### config.mk
export PLATFORM = asap7
export DESIGN_NAME = fifo_wr_arbiter
export DESIGN_NICKNAME = d
export VERILOG_FILES = /design/src/rtl/fifo_pkg.sv /design/src/rtl/rr_pick.sv /design/src/rtl/fifo_wr_arbiter.sv
export SDC_FILE = /design/constraint.sdc
export NUM_CORES = 1
export LEC_CHECK = 0
export ABC_AREA = 0
export BUFFER_PORTS_ARGS = -buffer_cell BUFx2_ASAP7_75t_R
export CAP_MARGIN = 30
export CELL_PAD_IN_SITES_DETAIL_PLACEMENT = 0
export CELL_PAD_IN_SITES_GLOBAL_PLACEMENT = 1
export CORE_MARGIN = 2
export CORE_UTILIZATION = 33
export CORNER = TC
export CTS_CLUSTER_DIAMETER = 30
export DETAILED_ROUTE_END_ITERATION = 8
export PLACE_DENSITY_LB_ADDON = 0.15
export SYNTH_ARGS = -nofsm -noshare
export SYNTH_HDL_FRONTEND = slang
export SYNTH_SLANG_ARGS = --single-unit
### constraint.sdc
# times in ps, capacitances in fF
create_clock -name clk -period 230 [get_ports clk]
set_input_delay 11.5 -clock clk [delete_from_list [all_inputs] [get_ports clk]]
set_output_delay 11.5 -clock clk [all_outputs]
set_load 0.5 [all_outputs]
### src/rtl/fifo_pkg.sv
// Shared definitions for the FIFO write-side blocks.
//   state_e : arbiter FSM encoding (ST_IDLE, ST_BURST)
//   clog2() : ceiling log2, used to size owner/pointer and burst counters
package fifo_pkg;

    typedef enum logic [0:0] {
        ST_IDLE  = 1'b0,
        ST_BURST = 1'b1
    } state_e;

    // Smallest r with 2**r >= v. Returns 0 for v <= 1.
    function automatic int clog2(input int v);
        int r;
        r = 0;
        for (int k = 0; k < 32; k++) begin
            if ((1 << r) < v) begin
                r = r + 1;
            end
        end
        return r;
    endfunction

endpackage

### src/rtl/rr_pick.sv
// Combinational round-robin picker.
//   req_i   [NREQ]  request vector
//   last_i  [PW]    index served most recently; search starts at last_i+1
//   mask_i  [NREQ]  requests to ignore (the producer being released)
//   valid_o         some unmasked request is pending
//   idx_o   [PW]    index of the first pending request after last_i, wrapping
module rr_pick
    import fifo_pkg::*;
#(
    parameter  int NREQ = 4,
    localparam int PW   = clog2(NREQ)
) (
    input  logic [NREQ-1:0] req_i,
    input  logic [PW-1:0]   last_i,
    input  logic [NREQ-1:0] mask_i,
    output logic            valid_o,
    output logic [PW-1:0]   idx_o
);

    localparam logic [PW:0] NREQ_W = (PW+1)'(NREQ);

    logic [NREQ-1:0] cand_req;
    logic [NREQ-1:0] hit;
    logic [PW-1:0]   cand_idx [NREQ];

    assign cand_req = req_i & ~mask_i;

    // Candidate gi is the producer gi+1 places after last_i. The sum is one
    // bit wider than an index so the wrap can be done with one subtraction.
    genvar gi;
    for (gi = 0; gi < NREQ; gi++) begin : g_cand
        logic [PW:0] sum;
        assign sum          = {1'b0, last_i} + (PW+1)'(gi + 1);
        assign cand_idx[gi] = (sum >= NREQ_W) ? PW'(sum - NREQ_W) : PW'(sum);
        assign hit[gi]      = cand_req[cand_idx[gi]];
    end

    // Nearest candidate wins: scan from the far end so the closest hit is
    // the last assignment.
    always_comb begin
        valid_o = |hit;
        idx_o   = '0;
        for (int i = NREQ - 1; i >= 0; i--) begin
            if (hit[i]) begin
                idx_o = cand_idx[i];
            end
        end
    end

endmodule

### src/rtl/fifo_wr_arbiter.sv
// Round-robin arbiter sharing the FIFO write port among NREQ producers.
// One producer owns the port for at most BURST accepted words; a full FIFO
// stalls the owner without releasing it. Writes pass straight through to
// the FIFO pins.
//   clk, rst    clock, synchronous active-high reset
//   req         per-producer valid, req_data slice i holds producer i's word
//   gnt         registered one-hot owner (zero when idle)
//   ack         producer i's word is consumed this cycle
//   fifo_full   FIFO full flag
//   fifo_wr     FIFO write strobe (combinational)
//   fifo_data   owner's data slice (combinational)
//   busy        registered, high while a producer owns the port
module fifo_wr_arbiter
    import fifo_pkg::*;
#(
    parameter int WIDTH = 8,
    parameter int NREQ  = 4,
    parameter int BURST = 4
) (
    input  logic                  clk,
    input  logic                  rst,
    input  logic [NREQ-1:0]       req,
    input  logic [NREQ*WIDTH-1:0] req_data,
    output logic [NREQ-1:0]       gnt,
    output logic [NREQ-1:0]       ack,
    input  logic                  fifo_full,
    output logic                  fifo_wr,
    output logic [WIDTH-1:0]      fifo_data,
    output logic                  busy
);

    localparam int PW = clog2(NREQ);
    localparam int CW = clog2(BURST + 1);

    state_e          state_q;
    logic [PW-1:0]   owner_q;
    logic [PW-1:0]   last_q;
    logic [CW-1:0]   cnt_q;
    logic [NREQ-1:0] gnt_q;
    logic            busy_q;

    logic            acc;
    logic            release_burst;
    logic            pick_valid;
    logic [PW-1:0]   pick_idx;
    logic [PW-1:0]   pick_last;
    logic [NREQ-1:0] pick_oh_d;
    logic [WIDTH-1:0] slice [NREQ];

    genvar gi;
    for (gi = 0; gi < NREQ; gi++) begin : g_slice
        assign slice[gi]     = req_data[gi*WIDTH +: WIDTH];
        assign pick_oh_d[gi] = (pick_idx == PW'(gi));
    end

    // A word in flight while reset is asserted is neither written nor acked.
    assign acc       = busy_q & req[owner_q] & ~fifo_full & ~rst;
    assign fifo_wr   = acc;
    assign ack       = gnt_q & {NREQ{acc}};
    assign fifo_data = slice[owner_q];
    assign gnt       = gnt_q;
    assign busy      = busy_q;

    // Full alone never releases: only a completed burst or a dropped request.
    assign release_burst = (acc & (cnt_q == CW'(BURST - 1))) | ~req[owner_q];

    // One picker serves both cases. In IDLE it searches after last_q with no
    // mask; in BURST it pre-computes the successor of the current owner with
    // the owner masked (gnt_q is exactly the owner's one-hot), so a release
    // can hand over without a bubble.
    assign pick_last = busy_q ? owner_q : last_q;

    rr_pick #(.NREQ(NREQ)) u_pick (
        .req_i   (req),
        .last_i  (pick_last),
        .mask_i  (gnt_q),
        .valid_o (pick_valid),
        .idx_o   (pick_idx)
    );

    always_ff @(posedge clk) begin
        if (rst) begin
            state_q <= ST_IDLE;
            owner_q <= '0;
            last_q  <= PW'(NREQ - 1);
            cnt_q   <= '0;
            gnt_q   <= '0;
            busy_q  <= 1'b0;
        end else begin
            case (state_q)
                ST_IDLE: begin
                    if (pick_valid) begin
                        owner_q <= pick_idx;
                        gnt_q   <= pick_oh_d;
                        cnt_q   <= '0;
                        busy_q  <= 1'b1;
                        state_q <= ST_BURST;
                    end else begin
                        gnt_q   <= '0;
                    end
                end
                ST_BURST: begin
                    if (release_burst) begin
                        last_q <= owner_q;
                        cnt_q  <= '0;
                        if (pick_valid) begin
                            owner_q <= pick_idx;
                            gnt_q   <= pick_oh_d;
                        end else begin
                            gnt_q   <= '0;
                            busy_q  <= 1'b0;
                            state_q <= ST_IDLE;
                        end
                    end else if (acc) begin
                        cnt_q <= cnt_q + CW'(1);
                    end
                end
                default: begin
                    state_q <= ST_IDLE;
                    gnt_q   <= '0;
                    busy_q  <= 1'b0;
                end
            endcase
        end
    end

endmodule

* After elaboration in Yosys (flattened, before gate mapping) *
Index checks and enable logic that the tools add are counted.

word-level totals
  logic and storage cells = 90
  bits of input ports = 39
  output and inout port bits = 18
  register bits = 13

cells by class
  add/subtract/negate cells = 9
  bitwise gates (word level) = 13
  reductions and logical operators = 5
  multiplexer cells = 39
  eq/ne operators = 8
  magnitude comparators = 10

operator list
  cell                                                                   count
  2-bit two-way mux                                                      11
  8-bit binary-select mux with 2-bit select                              1
  8-bit two-way mux                                                      2
  3-bit >= comparator (second input constant)                            5
  2-bit by 3-bit < comparator with 1-bit output (second input constant)  5
  1-bit binary-select mux with 2-bit select                              5
  1-bit two-way mux                                                      10
  3-bit two-way mux                                                      3
  4-bit AND                                                              2
  4-bit two-way mux                                                      2
  4-bit case mux with 2 select lines                                     1
  2-bit by 1-bit subtractor with 2-bit output (second input constant)    4
  2-bit by 2-bit adder with 3-bit output (second input constant)         2
  3-bit case mux with 2 select lines                                     1
  1-bit AND                                                              4
  2-bit == test (second input constant)                                  2
  2-bit != test (second input constant)                                  2
  1-bit inverter                                                         4
  4-bit inverter                                                         1
  1-bit case mux with 2 select lines                                     2
  2-bit case mux with 2 select lines                                     1
  2-bit AND reduction                                                    2
  4-bit OR reduction                                                     1
  2-bit by 1-bit adder with 3-bit output (second input constant)         1
  10 further kinds                                                       10

* Logic depth before layout (Yosys ltp) *
Gate-level depths: netlist of the first run.

  word-level depth = 14
  depth in mapped cells = 6
  depth with buffers taken out = 5

* By module *
A second synthesis of the first run with hierarchy kept.

second synthesis, totals
  cells, all modules = 172
  area, all modules = 17.875 µm²

by module, submodules not included
  module           area each (µm²)  instances  cells an instance
  fifo_wr_arbiter  15.717           1          148
  rr_pick          2.158            1          24

* Worst setup path before layout of the first run *
Ideal clock, no wire load.

  path type = flip-flop to flip-flop
  start = register owner_q[0]
  end = register owner_q[0]
  data arrival time = 231.7 ps
  setup time = 20.1 ps
  stages on the path, launching flop included = 6
  path buffers = 1
  required time = 209.9 ps
  path slack = -21.8 ps
  cells stage by stage = DFFHQNx1 BUFx4f OA211x2 OR4x2 NAND2x1 OA211x2

on the way
  longest elaborated chain between the ends = 13
  elaborated cells on any way between the ends = 42
  classes of those cells = add/sub (8); order compare (4); eq/ne (1); mux (22); bitwise (6); reduce/logical (1)

RTL lines
  item                                                                                       line                                           source
  start: declaration                                                                         fifo_wr_arbiter.sv:36                          logic [PW-1:0] owner_q;
  start signal: assignment                                                                   fifo_wr_arbiter.sv:93                          owner_q <= pick_idx;
  start signal: assignment                                                                   fifo_wr_arbiter.sv:107                         owner_q <= pick_idx;
  2-bit two-way mux                                                                          fifo_wr_arbiter.sv:71                          assign pick_last = busy_q ? owner_q : last_q;
  2-bit by 3-bit adder with 3-bit output                                                     rr_pick.sv:33                                  assign sum = {1'b0, last_i} + (PW+1)'(gi + 1);
  3-bit >= comparator / 2-bit by 1-bit subtractor with 2-bit output (equally long branches)  rr_pick.sv:34                                  assign cand_idx[gi] = (sum >= NREQ_W) ? PW'(sum - NREQ_W) : PW'(sum);
  2-bit two-way mux                                                                          rr_pick.sv:34
  1-bit binary-select mux with 2-bit select                                                  rr_pick.sv:35                                  assign hit[gi] = cand_req[cand_idx[gi]];
  1-bit two-way mux (implied by the code)                                                    rr_pick.sv:35
  2-bit two-way mux (4 in a row)                                                             rr_pick.sv:44                                  if (hit[i]) begin
  2-bit two-way mux                                                                          fifo_wr_arbiter.sv:92, fifo_wr_arbiter.sv:106
  2-bit two-way mux                                                                          fifo_wr_arbiter.sv:103                         if (release_burst) begin
  2-bit case mux with 2 select lines                                                         fifo_wr_arbiter.sv:90                          case (state_q)

Several ways; a longest one is shown, not always the timed one. The select of a mux whose other input is x is not followed.
A chain may end at the register's enable or synchronous reset.

* Worst setup path in the final report of the first run *
  start = register owner_q[0]
  end = output port fifo_data[2]

on the way
  longest elaborated chain between the ends = 4

RTL lines
  item                                                    line                   source
  2-bit inverter with 3-bit output (implied by the code)  fifo_wr_arbiter.sv:60  assign fifo_data = slice[owner_q];
  8-bit binary-select mux with 2-bit select               fifo_wr_arbiter.sv:60
  8-bit two-way mux (implied by the code) (2 in a row)    fifo_wr_arbiter.sv:60
  end: declaration                                        fifo_wr_arbiter.sv:28  output logic [WIDTH-1:0] fifo_data,

Every way passes these cells. The select of a mux whose other input is x is not followed.

==> results of run 1 <==
==> per-stage QoR <==
step	instances	TNS, ps
after CTS	309	-674
after detailed placement	299	-72.6
final	311	-838
after global placement	299	-54.2
after global routing	311	-1000
after floorplan	170	-79.3
==> registers in the layout, summed over array words and instances (netlist names) <==
name,cells
state_q,1
owner_q,2
last_q,2
cnt_q,3
gnt,4
busy,1
==> cell usage after synthesis, drive strengths merged, types with 3 or more instances <==
library cell and n:
OR3 6, AND3 3, OR2 12, AOI21 3
OR4 3, NOR2 9, OA21 11, AND2 23
INV 15, OA211 8, AO21 25, AO32 3
DFFHQN 13, NAND2 12, NOR3 3, BUF 9
==> power groups by stage <==
stage	clock [mW]	sequential (mW)	combinational, mW
CTS	0.0395	0.103	0.333
floorplan	0	0.106	0.215
global route	0.0418	0.105	0.363
global placement	0	0.104	0.309
detailed placement	0	0.104	0.313
finish	0.0399	0.104	0.346
==> final cells by class <==
type,instances,share of cell area (%)
flip-flops and latches,13,13.5
repair buffers,92,28.0
well taps,54,5.59
inverters,15,2.43
multi-input cells,133,49.5
clock buffers,4,1.04
==> worst paths after layout <==
path | from | to
setup / recovery | owner_q[0]$_SDFFE_PP0P_ | fifo_data[2]
hold / removal | rst | cnt_q[0]$_SDFFE_PP0P_
setup reg to reg | owner_q[0]$_SDFFE_PP0P_ | gnt[0]$_SDFFE_PP0P_
hold reg to reg | cnt_q[2]$_SDFFE_PP0P_ | cnt_q[2]$_SDFFE_PP0P_
==> logic make-up (layout without fill, tap and decap cells) <==
| logic type | after synthesis | count (layout) |
|---|---|---|
| AND/OR/NAND/NOR | 72 | 72 |
| XOR/XNOR | 1 | 1 |
| buffers and inverters | 24 | 111 |
| AO/OA/AOI/OAI | 60 | 60 |
| flip-flops | 13 | 13 |
==> metal layers <==
layer / up-vias / GRT usage (%) / share of wire [%]
M7: - / 0 / 0
M3: 124 / 10.8 / 49
M6: 0 / 0 / 0
M1: 764 / - / -
M5: 0 / 2.26 / 8.2
M4: 47 / 1.60 / 9.9
M2: 1004 / 10.0 / 33
==> timing repair <==
action	CTS	global route
setup endpoints to repair	22	26
gates cloned	1	0
pin swaps	10	12
setup buffers	6	3
gates resized for setup	15	6
endpoints found under the hold margin	0	0
==> worst max-delay path, cell delays in order, from the launching register on <==
cell and delay (ps):
DFFHQNx2 81, BUFx6f 30, AND2x2 23, AO21x1 21, OR2x2 22, OA21x2 16
BUFx2 18
==> cells in the final DEF (no fill, tap or decap) <==
master / netlist / final
BUFx2: 7 / 56
BUFx3: 0 / 32
AO21x1: 25 / 25
AND2x2: 21 / 20
INVx1: 15 / 13
DFFHQNx1: 13 / 12
OR2x2: 12 / 11
OA21x2: 11 / 11
NAND2x1: 12 / 11
NOR2x1: 9 / 9
OA211x2: 8 / 8
BUFx6f: 1 / 7
OR3x1: 6 / 5
AND2x4: 2 / 3
AND3x1: 3 / 3
AOI21x1: 3 / 3
AO32x1: 3 / 3
INVx2: 0 / 2
NOR3x2: 0 / 2
OAI21x1: 2 / 2
OR4x1: 2 / 2
OR3x2: 0 / 1
OR2x6: 0 / 1
AO211x2: 1 / 1
AO221x1: 2 / 1
OR4x2: 1 / 1
AO22x1: 1 / 1
AO221x2: 0 / 1
AO33x2: 1 / 1
OA31x2: 1 / 1
NAND2x2: 0 / 1
AND4x1: 1 / 1
XNOR2x2: 1 / 1
NOR3x1: 3 / 1
AOI211x1: 1 / 1
AOI221x1: 1 / 1
DFFHQNx2: 0 / 1
BUFx12f: 0 / 1
==> results.cfg, run 1 <==
[sta]
setup_viol = 26
drv_slew = 0
period_share_pct = 117
fin_crit_ps = 269
fmax_mhz = 3710
hold_viol = 0
grt_setup_unrepaired = true
finalWorstSetupSlack_ps = -39.5
hold_ws_ps = 15.1
tightestPinTransition_ps = 56.3
fin_skew_ps = 3.53
slew_headroom_pct = 82.4

[worst_setup_path]
r2r_cells = 6
crit_path_start_kind = flip-flop
r2r_setup_slack_ps = -36
crit_fanout = 9
cp.required_ps = 219
endpoint_kind = output pin
crit_arrival_ps = 258
crit_type = reg2out

[cts]
cts.sinks = 13
clockBufferDepth = 2
cts_made_buffers = 3
path_clk_slew_ps = 26
cts_hold_buf = 0
clockRootBuffer = BUFx2
cts_max_level = 1
cts_tree = done
clk_latency_ps = 42

[global_route]
grt_pass1_wl_um = 914
grt_pass1_vias = 1932
grt_start_max_net_pins = 12
gr-total-overflow = 0
grt.total_usage_pct = 5.12

[routing]
wl_m4_um = 57
vias = 1939
wl_per_cell_um = 1.85
drt-m2-wl_um = 188
wl_m3_um = 282
remaining_drc_errors = 0
drt_iter0_drc = 24
routed_via_density = 6.23
ant_nets = 0
dr.pass1.iters = 2
finalWirelength_um = 576

[floorplanning]
ioPinCount = 57
rows = 27
die_w_um = 11.5
die_h_um = 11.5
initial_utilization_pct = 34.4
dieArea_um2 = 133
coreArea_um2 = 54.3

[place]
placed_area_um2 = 26.1
place_ws_ps = -12.5
port_buffers = 56
dp_hpwl_um = 475
gp_congestion = 0.544

[synthesis]
synth_compound_area_share_pct = 35.2
synth_simple_gate_area_share_pct = 35.9
synth_nets = 209
avgSynthCellArea_um2 = 0.110
synthXorXnorAreaFrac_pct = 0.859
ys_top_cells_by_area = DFFHQNx1 (20%), AO21x1 (12%), AND2x2 (9.8%)
synth_cell_type_count = 30
synth_top_area_share_pct = 20.3
ys_seq_area_share_pct = 20.3
syn_area_um2 = 18.7
synth_warnings = 1
syn_inst = 170
yosysTopAreaCell = DFFHQNx1
synth_adder_area_share_pct = 0
ys.flop_type = DFFHQNx1
synth_comb_area_leader = simple AND/OR/NAND/NOR gates
async_reset_ff_share_pct = 0
synth_seq_cells = 13

[power]
p_leak_nw = 26.7
power.density_nw_per_um2 = 17400
ir_drop_uv = 3820
p_int_mw = 0.311
p_sw_share_pct = 36.4
p_seq_share_pct = 21.2
combPwrFrac_pct = 70.7
clkPwrFrac_pct = 8.1
p_sw_mw = 0.178
p_total_mw = 0.489

[layout]
diodes = 0
fillers = 310
final_cell_area_um2 = 28.2
nets = 297
final_util_pct = 51.9
drive_above_1_share_pct = 63.4
regArea_um2 = 3.81
areaGrowthSynthToFinish_pct = 50.9
multi_input_comb_area_um2 = 13.9

[hold_path]
worstHoldPathCells = 3
min_path_type = in2reg

[status]
outcome = finished with violations
violations = setup timing

[run]
max_cap_violations = 0
(Power assumes the default switching activity.)
==> run 2, diff against run 1 <==
--- a/config.mk
+++ b/config.mk
@@ -11,7 +11,7 @@
 export CELL_PAD_IN_SITES_DETAIL_PLACEMENT = 0
 export CELL_PAD_IN_SITES_GLOBAL_PLACEMENT = 1
 export CORE_MARGIN = 2
-export CORE_UTILIZATION = 33
+export CORE_UTILIZATION = 40
 export CORNER = TC
 export CTS_CLUSTER_DIAMETER = 30
 export DETAILED_ROUTE_END_ITERATION = 8
==> constraint.sdc (replaced) <==
# times in ps, capacitances in fF
create_clock -name clk -period 335 [get_ports clk]
set_input_delay 16.75 -clock clk [delete_from_list [all_inputs] [get_ports clk]]
set_output_delay 16.75 -clock clk [all_outputs]
set_load 0.5 [all_outputs]
==> run 2 against run 1 <==
Compared with the run above: the run now ends clean; cell area shrank 15%; clock power fell by 31%; via count is 9.9% lower; global-route usage up 0.18 points; setup slack gained 55 ps; sequential power decreased by 25%; register-to-register slack improved by 83 ps; combinational power shrank 48%; final cell count is 12% lower; critical endpoint is now fifo_data[1]; highest routed layer unchanged.
==> results.cfg, run 2 (same netlist as run 1, synthesis figures left out) <==
[power]
clkPwrFrac_pct = 9.6
combPwrFrac_pct = 63.2
p_total_mw = 0.286
p_sw_share_pct = 38.3
ir_drop_uv = 2100
p_seq_share_pct = 27.1
power.density_nw_per_um2 = 11900
p_sw_mw = 0.109
p_int_mw = 0.176
p_leak_nw = 19.8

[routing]
drt_iter0_drc = 68
finalWirelength_um = 522
dr.pass1.iters = 2
ant_nets = 0
remaining_drc_errors = 0
wl_per_cell_um = 1.91
routed_via_density = 6.40
vias = 1747

[sta]
fin_skew_ps = 3.22
fmax_mhz = 3130
setup_viol = 0
grt_setup_unrepaired = false
tns_ps = 0
tightestPinTransition_ps = 101
fin_crit_ps = 319
hold_viol = 0
drv_slew = 0
slew_headroom_pct = 68.4
finalWorstSetupSlack_ps = 15.8
period_share_pct = 95.3

[cts]
ctsResizeCount = 0
path_clk_slew_ps = 25
clockRootBuffer = BUFx2
cts_made_buffers = 3
cts.sinks = 13
postCtsSetupBuffers = 0
cts_max_level = 1
cts_hold_buf = 0
clk_latency_ps = 42
cts_tree = done
clockBufferDepth = 2

[layout]
regArea_um2 = 3.79
multi_input_comb_area_um2 = 13.4
diodes = 0
areaGrowthSynthToFinish_pct = 28.7
final_common_cell = BUFx2
instances_no_fill = 273
largest_reg_flops = 4
fillers = 258
nets = 265
layout_common_cells = BUFx2 (60), AO21x1 (25), AND2x2 (21)
drive_above_1_share_pct = 54.7

[hold_path]
min_path_type = in2reg

[global_route]
grt.total_usage_pct = 5.30
gr-total-overflow = 0
grt_pass1_vias = 1621
grt_start_max_net_pins = 14
grt_pass1_wl_um = 825

[worst_setup_path]
crit_path_start_kind = flip-flop
crit_arrival_ps = 302
crit_path_start = owner_q[0]$_SDFFE_PP0P_
r2r_cells = 5
endpoint_kind = output pin
worstReg2RegStart = owner_q[0]$_SDFFE_PP0P_
r2r_setup_slack_ps = 47
crit_type = reg2out
r2r_end = gnt[0]$_SDFFE_PP0P_
crit_fanout = 11
endpoint = fifo_data[1]
cp.required_ps = 318

[place]
dp.cells = 269
port_buffers = 56
place_ws_ps = 49.7
dp_hpwl_um = 430
gp_congestion = 0.542

[floorplanning]
die_w_um = 10.8
coreArea_um2 = 43.7
initial_utilization_pct = 42.7
ioPinCount = 57
rows = 24
die_h_um = 10.8
dieArea_um2 = 117

[run]
max_cap_violations = 0

[status]
outcome = finished, final reports clean
[run 2: changes by cell type in the layout (fill, tap and decap cells not counted), sizes merged]
cell  previous run  this run
BUF             96        64
[run 2: worst max-delay path, stage by stage, from the launching register on]
cell      delay (ps)
DFFHQNx1          84
INVx1             52
BUFx3             41
AO21x1            24
OR2x2             22
OA21x2            16
BUFx2             18
[run 2: per-layer routing]
metal,up-vias,wire length [um],global-route usage (%)
M1,702,-,-
M3,109,239,9.97
M5,0,34,2.39
M4,34,45,1.89
M7,-,0,0
M2,902,202,11.6
M6,0,0,0
[run 2: worst min-delay path by stage]
stage,startpoint,end,cells after the start
after global routing,rst,cnt_q[0]$_SDFFE_PP0P_,2
after global placement,cnt_q[2]$_SDFFE_PP0P_,cnt_q[2]$_SDFFE_PP0P_,1
after detailed placement,cnt_q[2]$_SDFFE_PP0P_,cnt_q[2]$_SDFFE_PP0P_,1
after floorplan,rst,state_q$_SDFF_PP0_,2
after CTS,rst,cnt_q[0]$_SDFFE_PP0P_,2
final,rst,cnt_q[0]$_SDFFE_PP0P_,2
[run 2: final cells by class]
cell class	instances	area share, %
multi-input cells	133	56.0
repair buffers	60	18.5
flip-flops and latches	13	15.8
well taps	48	5.83
inverters	15	2.73
clock buffers	4	1.21
[run 2: power groups by stage]
stage,registers [mW],clock network (mW),logic (mW)
floorplan,0.0729,0,0.146
global placement,0.0793,0,0.180
detailed placement,0.0795,0,0.181
CTS,0.0775,0.0274,0.182
global route,0.0787,0.0296,0.191
finish,0.0776,0.0275,0.181
[run 2: through the flow]
step	area (um^2)	hold slack (ps)	util, %
floorplan	18.7	37.3	-
global placement	23.7	52.2	54.2
detailed placement	23.7	51.9	54.2
CTS	24.0	3.54	54.9
global route	24.0	3.69	54.9
finish	24.0	4.65	54.9
